$ cat src/rtl/usb_pkg.sv
// Shared USB link-layer definitions: CRC16 constants and the TX CRC appender state encoding.
package usb_pkg;

  typedef enum logic [1:0] {
    CRC16_ST_IDLE = 2'd0,
    CRC16_ST_DATA = 2'd1,
    CRC16_ST_LO   = 2'd2,
    CRC16_ST_HI   = 2'd3
  } crc16_state_t;

  localparam logic [15:0] CRC16_INIT      = 16'hFFFF;
  localparam logic [15:0] CRC16_POLY_REFL = 16'hA001;
  // Register value after a good packet including its CRC; checked by the RX side.
  localparam logic [15:0] CRC16_RESIDUAL  = 16'hB001;

endpackage

$ cat src/rtl/crc16_byte.sv
// One-byte step of the USB CRC16 (reflected 0xA001, LSB first); purely combinational.
module crc16_byte
  import usb_pkg::*;
(
  input  logic [15:0] crc_in,
  input  logic [7:0]  data,
  output logic [15:0] crc_out
);

  logic [15:0] c;

  always_comb begin
    c = crc_in ^ {8'h00, data};
    for (int i = 0; i < 8; i++) begin
      c = c[0] ? ((c >> 1) ^ CRC16_POLY_REFL) : (c >> 1);
    end
    crc_out = c;
  end

endmodule

$ cat src/rtl/crc16_t.sv
// TX data-packet CRC16 appender: passes PID/payload through with zero latency and
// appends the two complemented CRC bytes (low first), moving EOP onto the last one.
module crc16_t
  import usb_pkg::*;
(
  input  logic       clk,
  input  logic       rst_n,
  input  logic       tx_ld_sop,
  input  logic       tx_ld_eop,
  input  logic       tx_ld_valid,
  output logic       tx_ld_ready,
  input  logic [7:0] tx_ld_data,
  input  logic       tx_ld_cancle,
  output logic       tx_lt_sop,
  output logic       tx_lt_eop,
  output logic       tx_lt_valid,
  input  logic       tx_lt_ready,
  output logic [7:0] tx_lt_data,
  output logic       tx_lt_cancle
);

  // Handshake: a beat moves on a side only in a cycle where valid && ready on that
  // side; a source holds valid and data (and sop/eop) stable until it is accepted.

  crc16_state_t state, state_next;
  logic [15:0]  crc, crc_next, crc_step;

  crc16_byte u_crc16_byte (
    .crc_in  (crc),
    .data    (tx_ld_data),
    .crc_out (crc_step)
  );

  always_ff @(posedge clk or negedge rst_n) begin
    if (!rst_n) begin
      state <= CRC16_ST_IDLE;
      crc   <= CRC16_INIT;
    end else begin
      state <= state_next;
      crc   <= crc_next;
    end
  end

  assign tx_lt_cancle = tx_ld_cancle;

  always_comb begin
    state_next  = state;
    crc_next    = crc;
    tx_ld_ready = 1'b0;
    tx_lt_valid = 1'b0;
    tx_lt_sop   = 1'b0;
    tx_lt_eop   = 1'b0;
    tx_lt_data  = tx_ld_data;

    case (state)
      CRC16_ST_IDLE: begin
        // Bytes without sop are swallowed so a stray payload byte cannot wedge the source.
        tx_ld_ready = tx_ld_sop ? tx_lt_ready : 1'b1;
        tx_lt_valid = tx_ld_valid && tx_ld_sop;
        tx_lt_sop   = 1'b1;
        if (tx_ld_valid && tx_ld_sop && tx_lt_ready) begin
          crc_next   = CRC16_INIT;
          state_next = tx_ld_eop ? CRC16_ST_LO : CRC16_ST_DATA;
        end
      end
      CRC16_ST_DATA: begin
        tx_ld_ready = tx_lt_ready;
        tx_lt_valid = tx_ld_valid;
        tx_lt_sop   = tx_ld_sop;
        if (tx_ld_valid && tx_lt_ready) begin
          // A fresh sop restarts the packet: it is a PID, not payload.
          crc_next = tx_ld_sop ? CRC16_INIT : crc_step;
          if (tx_ld_eop) begin
            state_next = CRC16_ST_LO;
          end
        end
      end
      CRC16_ST_LO: begin
        tx_lt_valid = 1'b1;
        tx_lt_data  = ~crc[7:0];
        if (tx_lt_ready) begin
          state_next = CRC16_ST_HI;
        end
      end
      CRC16_ST_HI: begin
        tx_lt_valid = 1'b1;
        tx_lt_eop   = 1'b1;
        tx_lt_data  = ~crc[15:8];
        if (tx_lt_ready) begin
          state_next = CRC16_ST_IDLE;
        end
      end
      default: begin
        state_next = CRC16_ST_IDLE;
      end
    endcase

    if (tx_ld_cancle) begin
      state_next = CRC16_ST_IDLE;
      crc_next   = CRC16_INIT;
    end
  end

endmodule

$ cat config.mk
export PLATFORM = asap7
export DESIGN_NAME = crc16_t
export DESIGN_NICKNAME = d
export VERILOG_FILES = /design/src/rtl/usb_pkg.sv /design/src/rtl/crc16_byte.sv /design/src/rtl/crc16_t.sv
export SDC_FILE = /design/constraint.sdc
export NUM_CORES = 1
export LEC_CHECK = 0
export BUFFER_PORTS_ARGS = -buffer_cell BUFx2_ASAP7_75t_R
export CELL_PAD_IN_SITES_DETAIL_PLACEMENT = 0
export CELL_PAD_IN_SITES_GLOBAL_PLACEMENT = 1
export CORE_ASPECT_RATIO = 1.1
export CORE_UTILIZATION = 35
export CORNER = TC
export CTS_BUF_LIST = BUFx8_ASAP7_75t_R
export DETAILED_ROUTE_END_ITERATION = 10
export GPL_TIMING_DRIVEN = 0
export HOLD_SLACK_MARGIN = 15.0
export MAX_ROUTING_LAYER = M5
export PLACE_DENSITY_LB_ADDON = 0.05
export SLEW_MARGIN = 20
export SYNTH_ARGS = -nofsm -noshare
export SYNTH_HDL_FRONTEND = slang
export SYNTH_SLANG_ARGS = --single-unit
$ cat constraint.sdc
# times in ps, capacitances in fF
create_clock -name clk -period 285 [get_ports clk]
set_clock_uncertainty 10 [all_clocks]
set_input_delay 57 -clock clk [delete_from_list [all_inputs] [get_ports clk]]
set_output_delay 57 -clock clk [all_outputs]
set_load 1 [all_outputs]
# == Word-level counts from Yosys, hierarchy flattened ==
# Index checks and enable logic that the tools add are counted.
# word_totals
regBits,18
input_bits,15
out_inout_bits,13
wordCells,56
# op_classes
n_eq_ne,8
n_mux,27
bitwise,11
n_reduce_logical,8
# op_table
op,count
16-bit two-way mux,12
16-bit one-hot mux with 2 select lines,1
2-bit inverter with 3-bit output,8
8-bit inverter,2
8-bit one-hot mux with 2 select lines,1
16-bit by 8-bit XOR with 16-bit output,1
"3-bit inequality test, second input constant",5
2-bit two-way mux,7
2-bit one-hot mux with 4 select lines,1
5-bit AND reduction,1
"2-bit equality test, second input constant",2
1-bit one-hot mux with 2 select lines,2
1-bit logical AND,3
1-bit one-hot mux with 3 select lines,1
3-bit AND reduction,1
3-bit nonzero test,1
"2-bit by 1-bit equality test with 1-bit output, second input constant",1
2-bit zero test,1
1-bit two-way mux,2
2-bit OR reduction,1

# == Longest topological paths before layout ==
# Gate-level depths: netlist (run 1).
# depth
ltp_word,21
ltp_mapped,6
depth_no_buf,6

# == Cells and area by module ==
# From an unflattened synthesis (run 1), not the netlist that was laid out.
# unflattened
cells_unflattened,179
area_unflattened_um2,22.891
# by_module_without_submodules
module,n_inst,cells_each,area_each_um2,seq_area_each_um2
crc16_t,1,149,18.429,6.823
crc16_byte,1,30,4.461,0.000

# == Worst setup path before layout (run 1) ==
# No wires, ideal clock.
# synth_path
path_type,register to register
from,reg crc[6]
to,reg crc[0]
setup_time_ps,27.0
t_arrival_ps,237.7
required_time_ps,248.0
setup_slack_ps,10.3
path_stages_with_launch,7
path_buffers,0
synth_period_minus_slack_ps,274.7
cell_sequence,DFFASRHQNx1 -> XNOR2x1 -> XNOR2x2 -> XNOR2x1 -> XOR2x1 -> XNOR2x1 -> AOI22x1
# synth_between
elab_chain_cells,14
# synth_lines
item,line,rtl
start: declaration,crc16_t.sv:26,"logic [15:0] crc, crc_next, crc_step;"
start signal: assignment,crc16_t.sv:40,crc <= crc_next;
16-bit by 8-bit XOR with 16-bit output *,crc16_byte.sv:13,"c = crc_in ^ {8'h00, data};"
16-bit two-way mux * (5 in series),crc16_byte.sv:15,c = c[0] ? ((c >> 1) ^ CRC16_POLY_REFL) : (c >> 1);
2-bit inverter with 3-bit output (no source line),--,
16-bit two-way mux * (3 in series),crc16_byte.sv:15,
16-bit two-way mux *,crc16_t.sv:72,crc_next = tx_ld_sop ? CRC16_INIT : crc_step;
16-bit two-way mux *,crc16_t.sv:70,if (tx_ld_valid && tx_lt_ready) begin
16-bit one-hot mux with 2 select lines *,crc16_t.sv:55,case (state)
16-bit two-way mux *,crc16_t.sv:98,if (tx_ld_cancle) begin
# Every way passes the cells marked *; elsewhere a longest branch is shown, timed or not. The select of a mux whose other input is x is not followed.
# A chain may end at the register's enable or synchronous reset.

# == Worst setup path after layout (run 1) ==
# layout_path
from,reg state[0]
to,out tx_lt_data[5]
# layout_between
elab_chain_cells,2
word_cells_on_any_way,3
cone_classes,eq/ne (2); mux (1)
# layout_lines
item,line,rtl
start: declaration,crc16_t.sv:25,"crc16_state_t state, state_next;"
start signal: assignment,crc16_t.sv:39,state <= state_next;
2-bit equality test,crc16_t.sv:55,
8-bit one-hot mux with 2 select lines *,crc16_t.sv:55,
end: declaration,crc16_t.sv:18,"output logic [7:0] tx_lt_data,"
# Every way passes the cells marked *; elsewhere a longest branch is shown, timed or not.

==> flow_summary_export.csv, run 1 <==
group,metric,value,unit
worst_setup_path,rr_endpoint,"crc[0]",
routing,vias,1336,
sta,max_freq,3489,MHz
worst_setup_path,crit_chain,"BUFx6f -> AND2x2 -> AO21x1 -> AO21x1 -> BUFx2",
run_status,status,"finished with violations",
layout,diodes,0,
routing,wl_per_cell,1.742,um
die,ioPinCount,28,
routing,antenna_left,0,
clock_network,hold_buffers,0,
clock_network,htreeDepth,1,
layout,final_layout_size_suffix_gt1_share,45.14,%
synth,yosys_warnings,1,
sta,timing.final.ws_setup,-1.594,ps
synth,syn_avg_cell_area,0.1552,um^2
worst_setup_path,setup.worst_path.end,"tx_lt_data[5]",
grt,grt_max_degree,19,
worst_setup_path,cp_common_cell,"AO21x1",
worst_setup_path,slowest_stage,"DFFASRHQNx1",
die,die_x,8.926,um
layout,finalInstanceArea,24.49,um^2
synth,synthCells,119,
worst_setup_path,end_kind,"output port",
power_and_ir_drop,p_leak,19.13,nW
worst_setup_path,slowest_delay,64,ps
grt,grt_usage,7.837,%
sta,finalCritPeriodShare,100.6,%
place,io_buffers,27,
die,core_area,49.99,um^2
sta,tightest_slew,110.3,ps
clock_network,clk_pin_slew,15,ps
routing,routed_wl,399,um
synth,syn-cell-area,18.47,um^2
worst_setup_path,r2r_cells,6,
layout,area_growth,32.60,%
sta,period_minus_slack,286.6,ps
clock_network,numCtsBuffers,3,
sta,setup_viol,6,
die,start_util,36.95,%
layout,final_util,48.99,%
place,place_inst,217,
worst_setup_path,cp-start-kind,"flip-flop",
synth,yosysSeqAreaShare,36.94,%
clock_network,cts_buffer_depth,2,
worst_setup_path,worstPathArrival,220,ps
run,maxCapViolations,0,
worst_setup_path,cp-startpoint,"state[0]",
power_and_ir_drop,peakVddDrop,2.391,mV
power_and_ir_drop,pwr_density_cell,8921,nW/um^2
clock_network,cts_tree,"built",
sta,rsz0062_at_grt,"yes",
worst_setup_path,critPathMaxFanout,9,
layout,num-nets-final,191,
power_and_ir_drop,p_total,0.2185,mW
routing,drtPass1Iterations,2,
clock_network,clock-sinks,18,
hold_path,hold_path_class,"in2async",
place,gp_congestion,0.5121,
synth,synth.distinct_cells,20,
layout,stdcell_count,229,
sta,maxSlewHeadroom,65.55,%
worst_setup_path,reg2reg_slack,5,ps
die,rows,27,
synth,ys_ff_latch,18,
place,dpl_cell_area,22.76,um^2
place,hpwlAfterDp,283.3,um
worst_setup_path,cp_data_required_time,218,ps
routing,drc,0,
worst_setup_path,worstReg2RegStart,"crc[1]",
place,pre_cts_ws,1.755,ps
clock_network,worstSkewPairLatency,45,ps
run_status,violations,"setup timing",
routing,routed_via_density,5.834,
die,die_h,9.619,um
routing,drt_iter0_drc,12,
die,die-area,85.86,um^2
worst_setup_path,crit_type,"reg2out",
sta,finalMaxSlewViolations,0,
grt,grt_pass1_vias,1262,
layout,fillers,283,
sta,hold_viol,0,
grt,overflow,0,
clock_network,root_buffer,"BUFx8",
grt,grt_pass1_wl,632,um
==> synthesized netlist by cell type <==
library cell	count	share of area, %
AO21x1	19	9.0
DFFASRHQNx1	18	37
AND2x2	17	8.1
AOI22x1	16	13
XNOR2x1	11	10
XNOR2x2	11	9.6
BUFx2	5	2.0
INVx1	3	0.71
NOR2x1	3	1.4
AND3x1	2	0.95
INVx2	2	0.63
NAND2x1	2	0.95
OA21x2	2	1.1
XOR2x1	2	1.9
AND5x1	1	0.63
AO32x1	1	0.63
AOI211x1	1	0.95
BUFx3	1	0.47
TIEHIx1	1	0.24
XOR2x2	1	0.87
==> flip-flops by register name (all words and copies together), names as in the netlist <==
name / flops
crc: 16
state: 2
==> worst max-delay path: cells and delay by family, from the launching register on <==
family	cells	cell delay (ps)
flip-flops	1	64
buffers and inverters	2	47
AO/OA/AOI/OAI	2	42
AND/OR/NAND/NOR	1	21
==> worst min-delay path by stage <==
| stage | from | endpoint | slack (ps) | cells past startpoint |
|---|---|---|---|---|
| floorplan | rst_n | crc[0] | 20 | 0 |
| global placement | crc[7] | crc[7] | 52 | 1 |
| detailed placement | crc[9] | crc[9] | 53 | 1 |
| CTS | rst_n | state[1] | 19 | 1 |
| global route | rst_n | state[1] | 19 | 1 |
| finish | rst_n | state[1] | 17 | 1 |
==> metal layers <==
layer	vias up	track usage (%)	wire (um)	part of all wire, %
M1	480	-	-	-
M2	767	14.01	160	40
M3	72	12.28	201	50
M4	17	1.175	22	5.5
M5	0	1.642	14	3.5
M6	0	-	0	0
M7	-	-	0	0
==> layout make-up <==
cell class,count,area [um^2],area share (%)
Multi-Input combinational cell,89,11.02,45.00
Sequential cell,18,6.823,27.86
Timing Repair Buffer,35,2.683,10.95
Tap cell,54,1.575,6.429
Tie cell,18,0.7873,3.214
Clock buffer,4,0.6998,2.857
Buffer,6,0.6269,2.560
Inverter,5,0.2770,1.131
==> repair_timing <==
item                                    4_1_cts  5_1_grt
pin swaps                                     0        1
setup buffers                                 3        5
endpoints found under the setup margin        7       20
gates resized for setup                       8        4
==> cell families (layout without fill, tap and decap cells) <==
group	Yosys count	after routing	synth area share, %
buffers and inverters	11	50	3.788
flip-flops	18	18	36.94
XOR/XNOR	25	25	22.73
AO/OA/AOI/OAI	39	39	24.31
other	1	18	0.2368
AND/OR/NAND/NOR	25	25	12.00
==> where the power goes <==
part	switching, mW	internal (mW)
registers	0.00160	0.0659
logic	0.0391	0.0385
clock network	0.0258	0.0475
total	0.0666	0.152
==> cell usage in the layout, fill, tap and decap left out, types with 3 or more instances in the layout <==
cell and n:
BUFx2 27, AO21x1 19, DFFASRHQNx1 18, TIEHIx1 18
AND2x2 16, AOI22x1 16, BUFx3 11, XNOR2x2 11
XNOR2x1 11, BUFx8 4, INVx1 3
==> stage by stage <==
| step | TNS (ps) | hold slack (ps) |
|---|---|---|
| 2_1_floorplan | 0 | 20.33 |
| 3_3_place_gp | -0.05065 | 52.47 |
| 3_5_place_dp | 0 | 52.97 |
| 4_1_cts | -21.90 | 18.86 |
| 5_1_grt | -43.45 | 19.50 |
| 6_report | -4.471 | 16.94 |
(Power assumes the default switching activity.)
==> inputs of run 2 (changes only) <==
- clock period: 285 -> 260 ps (I/O delays scaled with it)
==> run 2 against run 1 <==
  * Critical endpoint is now tx_lt_data[7]
  * Wire length is 2.8% higher
  * Sequential power up 9.6%
  * Clock power increased by 9.3%
  * Largest cell class unchanged
  * The run still ends with setup timing unresolved
==> flow_summary_export.csv, run 2 (synthesis gave the netlist of run 1 again) <==
group,metric,value,unit
run_status,status,"finished with violations",
run_status,violations,"setup timing",
grt,grt_pass1_vias,1340,
worst_setup_path,cp_data_required_time,198,ps
worst_setup_path,reg2reg_slack,-10,ps
sta,timing.final.ws_setup,-23.32,ps
layout,layout_commonest_cell,"BUFx3",
die,die-area,85.86,um^2
worst_setup_path,end_kind,"output port",
die,die_x,8.926,um
sta,period_minus_slack,283.3,ps
layout,num-nets-final,208,
power_and_ir_drop,peakVddDrop,2.768,mV
routing,drt-m2-wl,161,um
worst_setup_path,cp-start-kind,"flip-flop",
place,hpwlAfterDp,284.5,um
layout,layout_common_cells,"BUFx3 (27), BUFx2 (26), AO21x1 (19)",
layout,final_util,52.29,%
layout,fillers,290,
place,place_inst,217,
clock_network,cts_buffer_depth,2,
routing,routed_via_density,5.626,
die,ioPinCount,28,
routing,drc,0,
sta,finalMaxSlewViolations,0,
worst_setup_path,crit_type,"reg2out",
sta,tightest_slew,108.7,ps
grt,grt_pass1_wl,650,um
sta,hold_viol,0,
die,core_area,49.99,um^2
clock_network,root_buffer,"BUFx8",
run,maxCapViolations,0,
worst_setup_path,rr_endpoint,"crc[0]",
grt,grt_max_degree,19,
grt,grt_usage,8.050,%
routing,wl_per_cell,1.667,um
worst_setup_path,worstReg2RegStart,"crc[2]",
power_and_ir_drop,p_leak,21.46,nW
clock_network,htreeDepth,1,
worst_setup_path,cp-startpoint,"state[0]",
worst_setup_path,worstPathArrival,221,ps
clock_network,clock-sinks,18,
place,gp_congestion,0.5140,
layout,multiInputGateArea,11.02,um^2
clock_network,clk_pin_slew,15,ps
worst_setup_path,r2r_cells,6,
grt,overflow,0,
place,pre_cts_ws,-23.40,ps
routing,vias,1384,
routing,m3_length,205,um
sta,setup_viol,22,
routing,antenna_left,0,
power_and_ir_drop,pwr_density_cell,9664,nW/um^2
layout,regArea,6.823,um^2
layout,largest-register,"crc",
clock_network,worstSkewPairLatency,45,ps
layout,largest_register_ffs,16,
clock_network,numCtsBuffers,3,
die,rows,27,
layout,area_growth,41.51,%
sta,max_freq,3530,MHz
layout,stdcell_count,246,
layout,largestRegisters,"crc x16, state x2",
sta,finalCritPeriodShare,109.0,%
layout,final_layout_size_suffix_gt1_share,50.52,%
worst_setup_path,critPathMaxFanout,10,
sta,setup_tns,-272.2,ps
sta,maxSlewHeadroom,66.03,%
die,die_h,9.619,um
sta,rsz0062_at_grt,"yes",
routing,route.m4.wl,28,um
hold_path,hold_path_class,"in2async",
routing,drt_iter0_drc,5,
clock_network,cts_tree,"built",
routing,drtPass1Iterations,2,
routing,routed_wl,410,um
die,start_util,36.95,%
layout,diodes,0,
place,io_buffers,27,
[run 2: cell count changes in the layout (fill, tap and decap cells not counted), sizes merged]
cell	change
BUF	+17
[run 2: area by class of cell]
class / instances / area share, %
Timing Repair Buffer: 52 / 16.45
Inverter: 5 / 1.060
Buffer: 6 / 2.510
Sequential cell: 18 / 26.10
Clock buffer: 4 / 2.677
Tie cell: 18 / 3.012
Tap cell: 54 / 6.023
Multi-Input combinational cell: 89 / 42.16
[run 2: how the worst max path moves through the flow]
stage	to
2_1_floorplan	crc[0]
3_3_place_gp	crc[0]
3_5_place_dp	crc[0]
4_1_cts	tx_lt_data[7]
5_1_grt	tx_lt_data[7]
6_report	tx_lt_data[7]
[run 2: timing repair]
action / 4_1_cts / 5_1_grt
setup endpoints to repair: 24 / 22
hold endpoints to repair: 2 / 0
hold buffers: 1 / 0
pin swaps: 13 / 3
gates resized for setup: 15 / 0
setup buffers: 19 / 5
[run 2: per-layer routing]
layer,GRT usage [%],vias to the layer above,part of all wire (%)
M7,-,-,0
M4,1.615,18,6.8
M3,12.96,68,50
M5,1.950,0,3.7
M6,-,0,0
M1,-,515,-
M2,13.39,783,39
[run 2: worst max-delay path, stage by stage, from the launching register on]
cell	delay [ps]
DFFASRHQNx1	64
BUFx6f	28
AND2x2	22
AO21x1	21
AO21x1	21
BUFx2	20
[run 2: power by group]
| part | switching (mW) | total [mW] | internal (mW) |
|---|---|---|---|
| Clock | 0.0282 | 0.0802 | 0.0521 |
| Combinational | 0.0458 | 0.0984 | 0.0526 |
| Sequential | 0.00174 | 0.0740 | 0.0722 |
| Total | 0.0757 | 0.253 | 0.177 |
[run 2: stage by stage]
stage | power [mW] | instance area [um^2] | hold WS, ps
after floorplan | 0.1340 | 19.22 | 15.33
after detailed placement | 0.1545 | 22.76 | 53.15
after global placement | 0.1541 | 22.76 | 52.42
after CTS | 0.2521 | 25.70 | 28.25
final | 0.2526 | 26.14 | 28.17
after global routing | 0.2612 | 26.14 | 28.20
==> inputs of run 3 (changes only) <==
- CORE_UTILIZATION: 35 -> 40
==> run 3 against run 2 <==
  * The flow still finishes with violations (setup timing)
  * Wire length down 2.9%
  * Register-to-register slack better by 2 ps
  * First-iteration DRC count rose to 5.2 times the previous value
  * Combinational power down 2.3%
  * Global-route usage up 0.76 points
  * Power down 1.0%
  * Design area down 1.4%
  * Highest routed layer unchanged
  * Flip-flop and latch count unchanged
  * Clock power about the same
  * Hold slack worse by 2.8 ps
==> flow_summary_export.csv, run 3 (synthesis gave the netlist of run 1 again) <==
group,metric,value,unit
grt,grt_usage,8.815,%
power_and_ir_drop,swShare,30.20,%
run_status,status,"finished with violations",
power_and_ir_drop,p_leak,21.08,nW
sta,tightest_slew,107.9,ps
routing,routed_via_density,5.523,
grt,top_usage_layer,"M2",
layout,final_util,57.14,%
place,io_buffers,27,
clock_network,clock-sinks,18,
power_and_ir_drop,pwr-share-clk,32.0,%
sta,finalMaxSlewViolations,0,
die,rows,26,
die,die_x,8.479,um
worst_setup_path,worstPathArrival,221,ps
layout,diodes,0,
layout,largestRegisters,"crc x16, state x2",
clock_network,htreeDepth,1,
worst_setup_path,cp-start-kind,"flip-flop",
worst_setup_path,crit_type,"reg2out",
grt,overflow,0,
layout,num-nets-final,205,
sta,setup_tns,-260.4,ps
place,gp_congestion,0.5125,
sta,hold_viol,0,
grt,grt_util_m4,1.663,%
power_and_ir_drop,comb_power_share,38.4,%
worst_setup_path,end_kind,"output port",
clock_network,worstSkewPairLatency,45,ps
clock_network,cts_buffer_depth,2,
die,start_util,40.95,%
die,die-area,77.39,um^2
grt,m2_usage,15.33,%
worst_setup_path,cp-startpoint,"state[0]",
power_and_ir_drop,peakVddDrop,3.074,mV
sta,worst_hold_slack,25.35,ps
sta,rsz0062_at_grt,"yes",
clock_network,cts_tree,"built",
sta,timing.final.ws_setup,-22.67,ps
sta,setup_viol,22,
die,ioPinCount,28,
routing,drc,0,
place,hpwlAfterDp,274.7,um
sta,period_minus_slack,282.7,ps
die,core_area,45.11,um^2
power_and_ir_drop,net-switching-power,0.07551,mW
layout,fillers,269,
routing,drtPass1Iterations,2,
grt,grt_pass1_wl,650,um
routing,routed_wl,398,um
run,maxCapViolations,0,
hold_path,hold_path_class,"in2async",
worst_setup_path,cp_data_required_time,198,ps
clock_network,clk_pin_slew,15,ps
grt,grt_max_degree,19,
place,dpl_cell_area,22.70,um^2
layout,largest-register,"crc",
worst_setup_path,worstReg2RegStart,"crc[4]",
sta,finalCritPeriodShare,108.7,%
power_and_ir_drop,pwr_density_cell,9699,nW/um^2
layout,final_layout_size_suffix_gt1_share,49.74,%
die,die_h,9.127,um
clock_network,root_buffer,"BUFx8",
sta,maxSlewHeadroom,66.27,%
routing,vias,1331,
layout,largest_register_ffs,16,
place,pre_cts_ws,-22.54,ps
routing,antenna_left,0,
power_and_ir_drop,internal-power,0.1745,mW
layout,finalInstanceArea,25.78,um^2
layout,stdcell_count,241,
run_status,violations,"setup timing",
power_and_ir_drop,p_seq_share,29.6,%
layout,layout_common_cells,"BUFx2 (26), BUFx3 (24), AO21x1 (19)",
place,place_inst,215,
sta,max_freq,3538,MHz
layout,area_growth,39.54,%
worst_setup_path,critPathMaxFanout,9,
routing,drt_iter0_drc,26,
clock_network,numCtsBuffers,3,
layout,layout_commonest_cell,"BUFx2",
grt,grt_pass1_vias,1335,
routing,wl_per_cell,1.651,um
power_and_ir_drop,p_total,0.2500,mW
grt,use_m3,14.23,%
-- run 3: cell count changes in the layout (fill, tap and decap cells not counted), sizes merged --
| cell | before | now |
|---|---|---|
| INV | 5 | 6 |
| BUF | 62 | 58 |
-- run 3: cell type report --
cell class / count / area (um^2) / share of cell area, %
Timing Repair Buffer: 48 / 3.893 / 15.10
Buffer: 6 / 0.6269 / 2.432
Tie cell: 18 / 0.7873 / 3.054
Multi-Input combinational cell: 89 / 11.02 / 42.76
Inverter: 5 / 0.3208 / 1.244
Sequential cell: 18 / 6.823 / 26.47
Timing Repair inverter: 1 / 0.08748 / 0.3394
Tap cell: 52 / 1.516 / 5.882
Clock buffer: 4 / 0.6998 / 2.715
-- run 3: metal layers --
metal | wire length, um | share of wire [%]
M2 | 150 | 38
M3 | 209 | 53
M4 | 31 | 7.8
M5 | 7 | 1.8
M6 | 0 | 0
M7 | 0 | 0
-- run 3: final timing paths --
check / endpoint / slack (ps) / depth (start not counted)
worst max-delay path: tx_lt_data[4] / -23 / 5
worst min-delay path: state[1] / 25 / 2
worst max register to register: crc[0] / -8 / 6
worst min register to register: crc[10] / 53 / 1
max in group asynchronous: crc[0] / 158 / 2
min in group clk: state[1] / 33 / 3
-- run 3: power groups by stage --
stage / Clock [mW] / Sequential, mW / Combinational (mW)
2_1_floorplan: 0 / 0.0758 / 0.0581
3_3_place_gp: 0 / 0.0760 / 0.0779
3_5_place_dp: 0 / 0.0760 / 0.0780
4_1_cts: 0.0809 / 0.0740 / 0.0959
5_1_grt: 0.0828 / 0.0741 / 0.100
6_report: 0.0800 / 0.0740 / 0.0961
-- run 3: repair_timing --
item / 4_1_cts / 5_1_grt
resized for setup: 17 / 0
setup buffers: 19 / 1
hold buffers: 1 / 0
gates cloned: 1 / 0
setup endpoints to repair: 24 / 22
hold endpoints to repair: 2 / 0
pin swaps: 10 / 8
-- run 3: critical path: stages (launching register included) --
cell and delay, ps:
DFFASRHQNx1 65, BUFx6f 28, AND2x2 21, AO21x1 22, AO21x1 21, BUFx2 20
